**config.mk**
```make
export PLATFORM = asap7
export DESIGN_NAME = pwl_exp_arb_flat
export DESIGN_NICKNAME = d
export VERILOG_FILES = /design/src/rtl/pwl_exp_arb_if.sv /design/src/rtl/pwl_exp_arb.sv /design/src/flat_wrapper.sv
export SDC_FILE = /design/constraint.sdc
export NUM_CORES = 1
export LEC_CHECK = 0
export ABC_AREA = 1
export BUFFER_PORTS_ARGS = -buffer_cell BUFx2_ASAP7_75t_R
export CAP_MARGIN = 10
export CORE_MARGIN = 2
export CORE_UTILIZATION = 40
export CORNER = BC
export DETAILED_ROUTE_END_ITERATION = 16
export GPL_TIMING_DRIVEN = 0
export PLACE_DENSITY = 0.68
export SLEW_MARGIN = 10
export SYNTH_ARGS = -nofsm -noshare
export SYNTH_HDL_FRONTEND = slang
export SYNTH_SLANG_ARGS = --single-unit
```
**constraint.sdc**
```tcl
# times in ps, capacitances in fF
create_clock -name clk -period 490 [get_ports clk]
set_input_delay 98 -clock clk [delete_from_list [all_inputs] [get_ports clk]]
set_output_delay 98 -clock clk [all_outputs]
set_load 10 [all_outputs]
```
**src/rtl/pwl_exp_arb_if.sv**
```systemverilog
// rtl/pwl_exp_arb_if.sv - requester, ROM, MAC and result signals of pwl_exp_arb
//
// Purpose: groups the request/grant handshake, the shared PWL ROM request and
//   response, the MAC issue and return, and the result pulses into one bundle.
// Modports:
//   slave  - arbiter view (drives req_ready_o, rom_*_o, mac_*_o, res_*_o)
//   master - environment view (requesters, ROM and MAC models)
interface pwl_exp_arb_if #(
  parameter int DW   = 16,
  parameter int NREQ = 4
);
  logic [NREQ-1:0]    req_valid_i;
  logic [NREQ-1:0]    req_ready_o;
  logic [3*NREQ-1:0]  req_seg_i;
  logic [DW*NREQ-1:0] req_frac_i;

  logic               rom_valid_o;
  logic [2:0]         rom_seg_o;
  logic               rom_valid_i;
  logic [DW-1:0]      rom_y0_i;
  logic [DW-1:0]      rom_slope_i;

  logic               mac_valid_o;
  logic [DW-1:0]      mac_a_o;
  logic [DW-1:0]      mac_b_o;
  logic [DW-1:0]      mac_c_o;
  logic               mac_valid_i;
  logic [DW-1:0]      mac_res_i;

  logic [NREQ-1:0]    res_valid_o;
  logic [DW-1:0]      res_data_o;

  modport slave (
    input  req_valid_i, req_seg_i, req_frac_i,
    input  rom_valid_i, rom_y0_i, rom_slope_i,
    input  mac_valid_i, mac_res_i,
    output req_ready_o, rom_valid_o, rom_seg_o,
    output mac_valid_o, mac_a_o, mac_b_o, mac_c_o,
    output res_valid_o, res_data_o
  );

  modport master (
    output req_valid_i, req_seg_i, req_frac_i,
    output rom_valid_i, rom_y0_i, rom_slope_i,
    output mac_valid_i, mac_res_i,
    input  req_ready_o, rom_valid_o, rom_seg_o,
    input  mac_valid_o, mac_a_o, mac_b_o, mac_c_o,
    input  res_valid_o, res_data_o
  );
endinterface

```
**src/rtl/pwl_exp_arb.sv**
```systemverilog
// rtl/pwl_exp_arb.sv - round-robin arbiter sharing one PWL ROM and MAC among requesters
//
// Purpose: grants one requester per cycle (round-robin), looks up y0/slope in
//   the shared ROM, issues slope*frac+y0 to the shared MAC and routes the
//   result back to the owning requester MAC_LAT+2 cycles after the grant.
// Ports:
//   clk, rstn - clock, asynchronous active-low reset
//   en_i      - allow new grants (in-flight work always completes)
//   flush_i   - drop all in-flight work, reset the round-robin pointer
//   bus       - pwl_exp_arb_if.slave: request/grant, ROM, MAC and result signals
//   busy_o    - some operation in flight
//   err_o     - sticky protocol error (ROM or MAC response misaligned)
module pwl_exp_arb #(
  parameter int DW      = 16,
  parameter int NREQ    = 4,
  parameter int MAC_LAT = 3
) (
  input  logic               clk,
  input  logic               rstn,
  input  logic               en_i,
  input  logic               flush_i,
  pwl_exp_arb_if.slave       bus,
  output logic               busy_o,
  output logic               err_o
);

  localparam int TW  = (NREQ > 1) ? $clog2(NREQ) : 1;
  localparam int DCW = 4;

  function automatic logic [TW-1:0] wrap_add(input logic [TW-1:0] p, input int inc);
    int s;
    s = int'(p) + inc;
    if (s >= NREQ) s = s - NREQ;
    return TW'(s);
  endfunction

  logic [TW-1:0]     r_rr_ptr;
  logic              r_s1_valid;
  logic [DW-1:0]     r_s1_frac;
  logic [TW-1:0]     r_s1_tag;
  logic [MAC_LAT-1:0] r_tp_valid;
  logic [TW-1:0]     r_tp_tag [MAC_LAT];
  logic [NREQ-1:0]   r_res_valid;
  logic [DW-1:0]     r_res_data;
  logic [DCW-1:0]    r_drop_cnt;
  logic              r_err;

  logic              w_gnt_en;
  logic              w_gnt_any;
  logic [TW-1:0]     w_gnt_idx;
  logic [TW-1:0]     w_cand;
  logic [NREQ-1:0]   w_gnt;
  logic [DW-1:0]     w_gnt_frac;
  logic              w_mac_valid;
  logic              w_tp_out_valid;
  logic [TW-1:0]     w_tp_out_tag;
  logic              w_in_drop;
  logic              w_err_s1;
  logic              w_err_tp;

  // Search from the pointer upward, wrapping; first valid requester wins.
  // rstn is folded in so no grant is visible while reset is held.
  always_comb begin
    w_gnt_en  = en_i & ~flush_i & rstn;
    w_gnt_any = 1'b0;
    w_gnt_idx = '0;
    w_cand    = '0;
    w_gnt     = '0;
    for (int i = 0; i < NREQ; i++) begin
      w_cand = wrap_add(r_rr_ptr, i);
      if (w_gnt_en && !w_gnt_any && bus.req_valid_i[w_cand]) begin
        w_gnt_any = 1'b1;
        w_gnt_idx = w_cand;
      end
    end
    if (w_gnt_any) w_gnt[w_gnt_idx] = 1'b1;
  end

  assign w_gnt_frac      = bus.req_frac_i[DW*w_gnt_idx +: DW];
  assign bus.req_ready_o = w_gnt;
  assign bus.rom_valid_o = w_gnt_any;
  assign bus.rom_seg_o   = w_gnt_any ? bus.req_seg_i[3*w_gnt_idx +: 3] : 3'd0;

  // Stage 1 lines the granted operand up with the ROM response.
  always_ff @(posedge clk or negedge rstn) begin
    if (!rstn) begin
      r_rr_ptr   <= '0;
      r_s1_valid <= 1'b0;
      r_s1_frac  <= '0;
      r_s1_tag   <= '0;
    end else if (flush_i) begin
      r_rr_ptr   <= '0;
      r_s1_valid <= 1'b0;
    end else begin
      r_s1_valid <= w_gnt_any;
      if (w_gnt_any) begin
        r_rr_ptr  <= wrap_add(w_gnt_idx, 1);
        r_s1_frac <= w_gnt_frac;
        r_s1_tag  <= w_gnt_idx;
      end
    end
  end

  assign w_mac_valid     = bus.rom_valid_i & r_s1_valid;
  assign bus.mac_valid_o = w_mac_valid;
  assign bus.mac_a_o     = bus.rom_slope_i;
  assign bus.mac_b_o     = r_s1_frac;
  assign bus.mac_c_o     = bus.rom_y0_i;

  // Tag pipe mirrors the MAC latency so the last stage lines up with mac_valid_i.
  always_ff @(posedge clk or negedge rstn) begin
    if (!rstn) begin
      r_tp_valid <= '0;
      for (int i = 0; i < MAC_LAT; i++) r_tp_tag[i] <= '0;
    end else if (flush_i) begin
      r_tp_valid <= '0;
    end else begin
      r_tp_valid[0] <= w_mac_valid;
      r_tp_tag[0]   <= r_s1_tag;
      for (int i = 1; i < MAC_LAT; i++) begin
        r_tp_valid[i] <= r_tp_valid[i-1];
        r_tp_tag[i]   <= r_tp_tag[i-1];
      end
    end
  end

  assign w_tp_out_valid = r_tp_valid[MAC_LAT-1];
  assign w_tp_out_tag   = r_tp_tag[MAC_LAT-1];

  // A result arriving on the flush edge belongs to discarded work.
  always_ff @(posedge clk or negedge rstn) begin
    if (!rstn) begin
      r_res_valid <= '0;
      r_res_data  <= '0;
    end else begin
      r_res_valid <= '0;
      if (!flush_i && bus.mac_valid_i && w_tp_out_valid) begin
        r_res_valid[w_tp_out_tag] <= 1'b1;
        r_res_data                <= bus.mac_res_i;
      end
    end
  end

  assign bus.res_valid_o = r_res_valid;
  assign bus.res_data_o  = r_res_data;

  // MAC returns for flushed work keep arriving for MAC_LAT+1 cycles; they are
  // not checked against the (already cleared) tag pipe during that window.
  always_ff @(posedge clk or negedge rstn) begin
    if (!rstn) begin
      r_drop_cnt <= '0;
    end else if (flush_i) begin
      r_drop_cnt <= DCW'(MAC_LAT + 1);
    end else if (r_drop_cnt != '0) begin
      r_drop_cnt <= r_drop_cnt - 1'b1;
    end
  end

  assign w_in_drop = flush_i | (r_drop_cnt != '0);
  assign w_err_s1  = bus.rom_valid_i ^ r_s1_valid;
  assign w_err_tp  = (bus.mac_valid_i ^ w_tp_out_valid) & ~w_in_drop;

  always_ff @(posedge clk or negedge rstn) begin
    if (!rstn) begin
      r_err <= 1'b0;
    end else if (w_err_s1 || w_err_tp) begin
      r_err <= 1'b1;
    end
  end

  assign err_o  = r_err;
  assign busy_o = r_s1_valid | (|r_tp_valid) | (|r_res_valid);

endmodule

```
**src/flat_wrapper.sv**
```systemverilog
// flat-port wrapper written by rule: the top's interface ports become plain ports
module pwl_exp_arb_flat 
#(
  parameter int DW      = 16,
  parameter int NREQ    = 4,
  parameter int MAC_LAT = 3
)
  (clk, rstn, en_i, flush_i, busy_o, err_o, bus_req_valid_i, bus_req_seg_i, bus_req_frac_i, bus_rom_valid_i, bus_rom_y0_i, bus_rom_slope_i, bus_mac_valid_i, bus_mac_res_i, bus_req_ready_o, bus_rom_valid_o, bus_rom_seg_o, bus_mac_valid_o, bus_mac_a_o, bus_mac_b_o, bus_mac_c_o, bus_res_valid_o, bus_res_data_o);
  pwl_exp_arb_if #(.DW(DW), .NREQ(NREQ)) bus_i ();
  input  logic clk;
  input  logic rstn;
  input  logic en_i;
  input  logic flush_i;
  output logic busy_o;
  output logic err_o;
  input wire logic [$bits(bus_i.req_valid_i)-1:0] bus_req_valid_i;
  input wire logic [$bits(bus_i.req_seg_i)-1:0] bus_req_seg_i;
  input wire logic [$bits(bus_i.req_frac_i)-1:0] bus_req_frac_i;
  input wire logic [$bits(bus_i.rom_valid_i)-1:0] bus_rom_valid_i;
  input wire logic [$bits(bus_i.rom_y0_i)-1:0] bus_rom_y0_i;
  input wire logic [$bits(bus_i.rom_slope_i)-1:0] bus_rom_slope_i;
  input wire logic [$bits(bus_i.mac_valid_i)-1:0] bus_mac_valid_i;
  input wire logic [$bits(bus_i.mac_res_i)-1:0] bus_mac_res_i;
  output wire logic [$bits(bus_i.req_ready_o)-1:0] bus_req_ready_o;
  output wire logic [$bits(bus_i.rom_valid_o)-1:0] bus_rom_valid_o;
  output wire logic [$bits(bus_i.rom_seg_o)-1:0] bus_rom_seg_o;
  output wire logic [$bits(bus_i.mac_valid_o)-1:0] bus_mac_valid_o;
  output wire logic [$bits(bus_i.mac_a_o)-1:0] bus_mac_a_o;
  output wire logic [$bits(bus_i.mac_b_o)-1:0] bus_mac_b_o;
  output wire logic [$bits(bus_i.mac_c_o)-1:0] bus_mac_c_o;
  output wire logic [$bits(bus_i.res_valid_o)-1:0] bus_res_valid_o;
  output wire logic [$bits(bus_i.res_data_o)-1:0] bus_res_data_o;
  assign bus_i.req_valid_i = bus_req_valid_i;
  assign bus_i.req_seg_i = bus_req_seg_i;
  assign bus_i.req_frac_i = bus_req_frac_i;
  assign bus_i.rom_valid_i = bus_rom_valid_i;
  assign bus_i.rom_y0_i = bus_rom_y0_i;
  assign bus_i.rom_slope_i = bus_rom_slope_i;
  assign bus_i.mac_valid_i = bus_mac_valid_i;
  assign bus_i.mac_res_i = bus_mac_res_i;
  assign bus_req_ready_o = bus_i.req_ready_o;
  assign bus_rom_valid_o = bus_i.rom_valid_o;
  assign bus_rom_seg_o = bus_i.rom_seg_o;
  assign bus_mac_valid_o = bus_i.mac_valid_o;
  assign bus_mac_a_o = bus_i.mac_a_o;
  assign bus_mac_b_o = bus_i.mac_b_o;
  assign bus_mac_c_o = bus_i.mac_c_o;
  assign bus_res_valid_o = bus_i.res_valid_o;
  assign bus_res_data_o = bus_i.res_data_o;
  pwl_exp_arb #(.DW(DW), .NREQ(NREQ), .MAC_LAT(MAC_LAT)) u_core (.clk(clk), .rstn(rstn), .en_i(en_i), .flush_i(flush_i), .bus(bus_i), .busy_o(busy_o), .err_o(err_o));
endmodule
```
==> flow_summary.yaml, run 1 <==
placement:
  dp_hpwl_um: 1458
  routabilityCongestion: 0.5739
  place_area_um2: 79.83
  placedCellCount: 806
  place_ws_ps: -55.28
  numPortBuffers: 180
synth:
  synth_cell_types: 31
  synth.area.top_cells: "DFFASRHQNx1 34%, AOI21x1 9.3%, OAI21x1 8.9%"
  ys_warn_count: 1
  ys_ff_latch: 55
  synth-adder-area-share_pct: 0
  synth_area_per_cell_um2: 0.1280
  synth_top_area_share_pct: 33.78
  synth_comb_area_leader: "simple AND/OR/NAND/NOR gates"
  synth-xor-area-share_pct: 0.7796
  synthSimpleGateAreaFrac_pct: 29.36
  synth_top_area_cell: "DFFASRHQNx1"
  synth_area_um2: 61.72
  ys_seq_area_share_pct: 33.78
  synth-compound-area-share_pct: 22.92
  netlist_instances: 482
detailed_routing:
  drcViolationCount: 0
  dr.pass1.iters: 4
  postRouteAntennaNets: 0
  drtIter0Drc: 71
  post_drt_wl_per_cell_um: 2.109
  via_per_inst: 6.070
  num_vias: 4947
  wl_um: 1719
clock_tree:
  clk_path_buf_depth: 2
  clk_pin_slew_ps: 22
  cts_max_level: 2
  hold_buffers: 0
  clock-sinks: 55
  root_buffer: "BUFx4"
  cts_tree: "done"
  clock_latency_ps: 46
  numCtsBuffers: 5
cells_and_area:
  diodes: 0
  final_cells: 815
  drive_gt1_share_pct: 37.66
  post-route-util_pct: 53.88
  fin_nets: 858
  final_cell_mix: "224 x BUFx2, 66 x INVx1, 55 x DFFASRHQNx1, 55 x TIEHIx1, 49 x AOI21x1"
  final_area_um2: 80.95
  area_growth_pct: 31.16
  final_common_cell: "BUFx2"
critical_path:
  cp-start-kind: "primary input"
  r2r_slack_ps: 191
  critPathArrivalTime_ps: 365
  worst_ep_required_time_ps: 392
  worst-path-max-fanout: 57
  worstSetupPathType: "in -> out"
  worstSetupEndpointType: "output pin"
grt:
  grt_max_degree: 58
  overflow: 0
  grt_pass1_wl_um: 2599
  grt_pass1_vias: 4946
  track_usage_pct: 7.592
sta:
  fin_ws_ps: 26.99
  slew_violations: 0
  max-slew-margin-rel_pct: 67.24
  grt_setup_unrepaired: "false"
  fin_crit_sh_pct: 94.49
  holdWs_ps: 40.01
  skew_ps: 3.102
  post-route-min-period_ps: 463.0
  fmax_mhz: 2160
  hold_violations: 0
  setup_viol_count_final: 0
  worst_pin_slew_ps: 104.8
  finalSetupTns_ps: 0
floorplan:
  die_w_um: 16.42
  rows: 45
  floorplan.die.height_um: 16.42
  start_util_pct: 41.08
  core_area_um2: 150.2
  ios: 213
  die_area_um2: 269.6
power:
  vdd_drop_max_v: 0.002689
  cellPowerDensity_mw_per_mm2: 13460
  power.total_mw: 1.090
  total_leakage_power_nw: 42.21
outcome:
  status: "complete, no violations"
hold_path:
  hold_class: "reg -> reg"
run:
  cap_violations: 0
## layout make-up
class | instances | area, um2
fill | 841 | 69.30
multi-input combinational | 297 | 32.88
sequential | 55 | 20.85
timing repair buffer | 181 | 13.25
buffer | 58 | 4.811
inverter | 71 | 3.266
tap | 90 | 2.624
tie | 55 | 2.406
clock buffer | 7 | 0.7582
clock inverter | 1 | 0.1021
## Yosys cell counts (all sizes together)
master	n
BUF	58
OR4	1
XNOR2	2
INV	71
AOI21	49
OAI21	47
NAND3	30
NOR2	36
DFFASRHQN	55
OR3	2
OA21	2
OA211	1
OR5	1
AND3	34
XOR2	1
NAND2	48
TIEHI	1
NOR3	9
AO21	30
AND2	4
## final timing paths
| check | from | end | depth (start not counted) |
|---|---|---|---|
| max | rstn | bus_rom_seg_o[2] | 13 |
| min | u_core.r_tp_valid[0]$_DFF_PN0_ | u_core.r_tp_valid[1]$_DFF_PN0_ | 1 |
| max reg2reg | u_core.r_rr_ptr[0]$_DFFE_PN0P_ | u_core.bus.mac_b_o[11]$_DFFE_PN0P_ | 14 |
| min reg2reg | u_core.r_tp_valid[0]$_DFF_PN0_ | u_core.r_tp_valid[1]$_DFF_PN0_ | 1 |
| max in group asynchronous | rstn | u_core.bus.mac_b_o[2]$_DFFE_PN0P_ | 1 |
| min in group asynchronous | rstn | u_core.bus.res_data_o[6]$_DFFE_PN0P_ | 1 |
## repair_timing
item	CTS	global route
resized for setup	4	1
setup buffers	0	1
pin swaps	0	1
setup endpoints to repair	8	1
## worst max-delay path, cell delays in order
cell     delay (ps)
BUFx5            32
NAND2x1          20
NOR2x1           20
OAI21x1          13
NOR2x2           15
NOR3x2           23
NAND3x1          16
NAND2x2          19
INVx2            11
BUFx3            24
AO21x1           21
AOI21x1           9
BUFx2            28
## kinds of logic (layout without fill, tap and decap cells)
logic type | after synthesis | in the layout
and+or+nand+nor | 165 | 165
AOI/OAI and AO/OA | 129 | 129
buffers and inverters | 129 | 318
DFF | 55 | 55
xor gates and xnor gates | 3 | 3
other | 1 | 55
## power by group
part           switching (mW)  internal [mW]
logic                   0.511          0.241
clock network          0.0546         0.0382
registers              0.0268          0.219
total                   0.592          0.498
## state kept, by name (all words and copies together), names as in the netlist
| signal | cells |
|---|---|
| u_core.err_o | 1 |
| u_core.r_s1_valid | 1 |
| u_core.bus.res_valid_o | 4 |
| u_core.r_tp_tag | 4 |
| u_core.r_s1_tag | 2 |
| u_core.r_rr_ptr | 2 |
| u_core.bus.res_data_o | 16 |
| u_core.r_drop_cnt | 4 |
| u_core.r_tp_valid | 3 |
| u_core.bus.mac_b_o | 16 |
| u_core.w_tp_out_tag | 2 |
## routing by layer
metal | wire [um] | track usage, % | vias up | part of all wire, %
M7 | 3 | 0.2554 | - | 0.17
M4 | 308 | 6.439 | 107 | 18
M3 | 728 | 13.69 | 398 | 42
M1 | - | - | 1950 | -
M5 | 124 | 2.951 | 2 | 7.2
M6 | 0 | 0 | 2 | 0
M2 | 553 | 14.41 | 2488 | 32
Note: power is estimated with default switching activity, not from simulation.
==> run 2, diff against run 1 <==
- ABC_AREA: 1 -> default
- ABC_CLOCK_PERIOD_IN_PS: default -> 490
- PLACE_DENSITY: 0.68 -> 0.69
==> run 2 against run 1 <==
Effect of this change: power decreased by 43%; via count is 9.4% lower; synthesized area shrank 8.1%; first-iteration DRC count grew 23%; worst hold slack worse by 0.29 ps; routed wire length is 11% lower; non-clock buffer count is 1 higher; die area fell by 6.2%; largest cell class unchanged.
==> flow_summary.yaml, run 2 <==
grt:
  grt_pass1_vias: 4387
  grt_max_degree: 60
  overflow: 0
  grt_pass1_wl_um: 2272
  track_usage_pct: 7.046
detailed_routing:
  wl_um: 1533
  num_vias: 4484
  postRouteAntennaNets: 0
  via_per_inst: 6.219
  drtIter0Drc: 87
  drcViolationCount: 0
  dr.pass1.iters: 4
  post_drt_wl_per_cell_um: 2.126
sta:
  holdWs_ps: 39.72
  fmax_mhz: 2089
  setup_viol_count_final: 0
  fin_crit_sh_pct: 97.68
  skew_ps: 2.946
  worst_pin_slew_ps: 143.8
  hold_violations: 0
  grt_setup_unrepaired: "false"
  max-slew-margin-rel_pct: 55.07
  slew_violations: 0
  post-route-min-period_ps: 478.6
clock_tree:
  numCtsBuffers: 5
  clock_latency_ps: 44
  cts_setup_buffers: 0
  clk_pin_slew_ps: 22
  cts_tree: "done"
  cts_max_level: 2
  root_buffer: "BUFx4"
  hold_buffers: 0
  clk_path_buf_depth: 2
  clock-sinks: 55
cells_and_area:
  final_cells: 721
  diodes: 0
  fill_cells: 750
  seq_area_um2: 20.85
  multi_input_comb_area_um2: 28.74
  drive_gt1_share_pct: 53.07
  fin_nets: 768
  final_cell_mix: "223 x BUFx2, 55 x DFFASRHQNx1, 55 x TIEHIx1"
  area_growth_pct: 33.37
  final_common_cell: "BUFx2"
floorplan:
  rows: 43
  core_area_um2: 137.3
  ios: 213
  start_util_pct: 41.31
  die_w_um: 15.91
  die_area_um2: 253.0
  floorplan.die.height_um: 15.91
hold_path:
  hold_class: "reg -> reg"
power:
  p_seq_share_pct: 32.7
  cellPowerDensity_mw_per_mm2: 8268
  power.switching_mw: 0.2696
  swShare_pct: 43.11
  power.total_mw: 0.6254
  clkPwrFrac_pct: 16.1
  vdd_drop_max_v: 0.002946
  intPower_mw: 0.3557
  pwr-share-comb_pct: 51.1
  total_leakage_power_nw: 37.92
critical_path:
  path_buf_inv: 3
  critPathArrivalTime_ps: 381
  cp-start-kind: "primary input"
  cp_slowest_stage_delay_ps: 48
  path_common_cell: "BUFx3"
  worstSetupPathType: "in -> out"
  worst_ep_required_time_ps: 392
  crit_family: "simple AND/OR/NAND/NOR gates"
  worst_path_max_delay_cell: "BUFx3"
  worstSetupEndpointType: "output pin"
  path_cells: "BUFx3 -> AND3x2 -> OA21x2 -> AND4x2 -> OR3x2 -> BUFx3 -> AND3x1 -> AO211x2 -> OA211x2 -> BUFx2"
  worst-path-max-fanout: 59
synth:
  yosys-top-cells-count: "55 x DFFASRHQNx1, 50 x AND3x1, 49 x INVx1"
  synth_top_area_share_pct: 36.76
  synth_cell_types: 34
  netlist_instances: 394
  ys_seq_area_share_pct: 36.76
  async_flop_share_pct: 100.0
  synth_area_um2: 56.72
  synth_top_area_cell: "DFFASRHQNx1"
  ys_warn_count: 1
  synth.area.top_cells: "DFFASRHQNx1 37%, AO211x2 14%, AND3x1 7.7%"
  yosysMostFrequentCell: "DFFASRHQNx1"
  synth_area_per_cell_um2: 0.1439
  ys_ff_latch: 55
  synth_ff_type: "DFFASRHQNx1"
outcome:
  status: "complete, no violations"
placement:
  dp_hpwl_um: 1313
  routabilityCongestion: 0.5455
  numPortBuffers: 179
  placedCellCount: 713
run:
  cap_violations: 0
==> run 2: changes by cell type in the layout (fill, tap and decap cells not counted), sizes merged, moves of 6 or more <==
cell / delta
AO31: +16
AND3: +17
NAND3: -28
OA211: +8
NOR3: -9
OAI21: -42
INV: -20
AO21: -8
AND4: +6
AO211: +35
OA21: +9
NAND2: -40
AOI21: -47
==> run 2: power by group through the flow <==
stage	clock, mW	combinational, mW	sequential [mW]
floorplan	0	0.252	0.206
global placement	0	0.319	0.209
detailed placement	0	0.321	0.209
CTS	0.103	0.322	0.205
global route	0.107	0.332	0.207
finish	0.101	0.320	0.205
==> run 2: metal layers <==
metal | track usage [%] | routed length, um | up-vias | share of wire (%)
M6 | 0 | 0 | 0 | 0
M7 | 0 | 0 | - | 0
M4 | 5.468 | 233 | 133 | 15
M5 | 3.870 | 166 | 2 | 11
M1 | - | - | 1736 | -
M3 | 13.15 | 637 | 335 | 42
M2 | 12.50 | 495 | 2278 | 32
==> run 2: area by class of cell <==
type / count / share of cell area, %
multi-input combinational: 226 / 37.99
tap: 86 / 3.315
inverter: 51 / 2.988
timing repair buffer: 179 / 17.27
tie: 55 / 3.180
clock inverter: 1 / 0.09638
buffer: 61 / 6.380
sequential: 55 / 27.56
clock buffer: 7 / 1.214
==> run 2: logic make-up after synthesis <==
| logic type | after synthesis | synth area share, % |
|---|---|---|
| AOI/OAI and AO/OA | 103 | 30.51 |
| xor gates and xnor gates | 3 | 0.8483 |
| buffers and inverters | 112 | 12.49 |
| DFF | 55 | 36.76 |
| other | 1 | 0.07712 |
| and+or+nand+nor | 120 | 19.31 |
==> run 2: timing repair <==
item                                    CTS  global route
endpoints found under the setup margin    3             0
resized for setup                         1             0
endpoints found under the hold margin     0             0
==> run 2: path summary, 6_finish.rpt <==
check | from | endpoint | slack (ps) | cells after the start
hold / removal | u_core.r_s1_tag[0]$_DFFE_PN0P_ | u_core.r_s1_tag[0]$_DFFE_PN0P_ | 40 | 1
setup / recovery | rstn | bus_rom_seg_o[2] | 11 | 10
max in group asynchronous | rstn | u_core.r_drop_cnt[3]$_DFFE_PN0P_ | 386 | 1
min in group asynchronous | rstn | u_core.bus.res_data_o[14]$_DFFE_PN0P_ | 66 | 1
hold reg to reg | u_core.r_s1_tag[0]$_DFFE_PN0P_ | u_core.r_s1_tag[0]$_DFFE_PN0P_ | 40 | 1
setup reg to reg | u_core.r_rr_ptr[0]$_DFFE_PN0P_ | u_core.bus.mac_b_o[6]$_DFFE_PN0P_ | 196 | 11
==> run 2: stage by stage <==
step | setup WS (ps) | TNS, ps | utilization, % | cell area, um2
final | 11.36 | 0 | 55.09 | 75.64
after global routing | 2.437 | 0 | 55.09 | 75.64
after floorplan | 82.48 | 0 | - | 59.08
after CTS | 18.66 | 0 | 55.09 | 75.64
after global placement | -3.611 | -9.793 | 54.36 | 74.64
after detailed placement | -9.185 | -26.56 | 54.36 | 74.64
==> run 3, diff against run 2 <==
- ABC_CLOCK_PERIOD_IN_PS: 490 -> 500
- CORE_UTILIZATION: 40 -> 35
- PLACE_DENSITY: 0.69 -> 0.62
- clock period: 490 -> 500 ps (I/O delays scaled with it)
==> run 3 against run 2 <==
Effect of this change: design area rose by 0.13%; routed wire length grew 6.6%; sequential power shrank 2%; clock-buffer cell count fell by 1; global-route usage down 0.19 points; die area is 11% higher; register-to-register slack better by 5 ps; via count about the same; power is 2.4% lower; critical path type unchanged.
==> flow_summary.yaml, run 3 (same netlist as run 2, synthesis figures left out) <==
critical_path:
  cp-start-kind: "primary input"
  r2r-start: "u_core.r_rr_ptr[0]$_DFFE_PN0P_"
  r2r_slack_ps: 201
  worstSetupPathType: "in -> out"
  worst_ep_required_time_ps: 400
  critPathArrivalTime_ps: 358
  rr_worst_depth: 11
  worst-path-max-fanout: 59
  worstSetupEndpointType: "output pin"
  r2r_end: "u_core.bus.mac_b_o[9]$_DFFE_PN0P_"
power:
  clkPwrFrac_pct: 15.6
  vdd_drop_max_v: 0.002185
  p_seq_share_pct: 32.9
  intPower_mw: 0.3415
  total_leakage_power_nw: 37.85
  power.total_mw: 0.6101
  power.switching_mw: 0.2686
  swShare_pct: 44.02
  pwr-share-comb_pct: 51.6
  cellPowerDensity_mw_per_mm2: 8055
grt:
  grt_pass1_wl_um: 2454
  grt_pass1_vias: 4450
  grt.busiest_layer: "M3"
  grtUsagem4_pct: 4.605
  m3_usage_pct: 13.04
  grt_max_degree: 60
  overflow: 0
  grtUsagem2_pct: 12.41
  track_usage_pct: 6.857
clock_tree:
  numCtsBuffers: 5
  cts_setup_buffers: 0
  clk_pin_slew_ps: 23
  clock_latency_ps: 45
  cts_max_level: 2
  root_buffer: "BUFx4"
  hold_buffers: 0
  clock-sinks: 55
  cts_tree: "done"
  clk_path_buf_depth: 2
sta:
  skew_ps: 3.530
  slew_violations: 0
  hold_violations: 0
  fin_crit_sh_pct: 91.50
  fmax_mhz: 2186
  setup_viol_count_final: 0
  grt_setup_unrepaired: "false"
  post-route-min-period_ps: 457.5
  finalSetupTns_ps: 0
  worst_pin_slew_ps: 175.6
  fin_ws_ps: 42.49
  max-slew-margin-rel_pct: 45.11
cells_and_area:
  diodes: 0
  area_growth_pct: 33.55
  final_cell_mix: "223 x BUFx2, 55 x DFFASRHQNx1, 55 x TIEHIx1"
  fill_cells: 852
  fin_nets: 768
  drive_gt1_share_pct: 53.07
  final_common_cell: "BUFx2"
  multi_input_comb_area_um2: 28.74
  seq_area_um2: 20.85
  final_cells: 727
placement:
  numPortBuffers: 179
  dp_hpwl_um: 1412
  routabilityCongestion: 0.5682
  placedCellCount: 719
  place_ws_ps: 1.811
floorplan:
  die_w_um: 16.73
  ios: 213
  rows: 46
  core_area_um2: 156.9
  start_util_pct: 36.14
  die_area_um2: 279.9
  floorplan.die.height_um: 16.73
hold_path:
  min_path_cells: 1
  holdPathEnd: "u_core.r_tp_valid[1]$_DFF_PN0_"
  hp-start: "u_core.r_tp_valid[0]$_DFF_PN0_"
  hold_class: "reg -> reg"
outcome:
  status: "complete, no violations"
detailed_routing:
  dr.pass1.iters: 4
  wl_m4_um: 229
  via_per_inst: 6.165
  num_vias: 4482
  post_drt_wl_per_cell_um: 2.248
  routedLengthm2_um: 538
  wl_um: 1634
  postRouteAntennaNets: 0
  wl_m3_um: 709
  drcViolationCount: 0
  drtIter0Drc: 95
run:
  cap_violations: 0
[run 3: cell count changes in the layout (fill, tap and decap cells not counted), sizes merged]
| cell | delta |
|---|---|
| INV | +1 |
| BUF | -1 |
[run 3: power groups by stage]
stage          Combinational [mW]  Clock, mW  Sequential [mW]
4_1_cts                     0.317     0.0980            0.201
6_report                    0.315     0.0949            0.201
2_1_floorplan               0.247          0            0.202
3_3_place_gp                0.314          0            0.205
5_1_grt                     0.327      0.101            0.203
3_5_place_dp                0.317          0            0.205
[run 3: critical path, cell delays in order]
cell,delay (ps)
BUFx3,43
AND3x2,37
OA21x2,19
AND4x2,28
OR3x2,17
NAND2x2,13
BUFx3,25
AO21x1,18
OA211x2,22
BUFx2,26
[run 3: worst max-delay path by stage]
| stage | from | end |
|---|---|---|
| after floorplan | flush_i | bus_rom_seg_o[0] |
| after global placement | rstn | bus_rom_seg_o[1] |
| after detailed placement | rstn | bus_rom_seg_o[0] |
| after CTS | rstn | bus_rom_seg_o[0] |
| after global routing | rstn | bus_rom_seg_o[0] |
| final | rstn | bus_rom_seg_o[0] |
[run 3: area by class of cell]
class	instances	area share, %
Tie cell	55	3.176
Inverter	51	2.984
Clock inverter	2	0.2310
Multi-Input combinational cell	226	37.94
Buffer	61	6.372
Clock buffer	6	0.9817
Tap cell	92	3.542
Sequential cell	55	27.53
Timing Repair Buffer	179	17.25
[run 3: layer usage]
metal | share of wire, % | vias to the layer above
M5 | 9.6 | 0
M4 | 14 | 137
M3 | 43 | 358
M1 | - | 1736
M7 | 0 | -
M6 | 0 | 0
M2 | 33 | 2251
[run 3: timing repair]
item / 4_1_cts / 5_1_grt
endpoints found under the setup margin: 0 / 3
gates resized for setup: 0 / 1
hold endpoints to repair: 0 / 0
[run 3: stage by stage]
stage                     instance area [um2]  utilization (%)  hold slack, ps
after CTS                               75.73            48.25           40.19
after global placement                  74.81            47.67           39.48
final                                   75.74            48.26           39.60
after global routing                    75.74            48.26           40.98
after detailed placement                74.81            47.67           39.58
after floorplan                         59.08                -           37.87
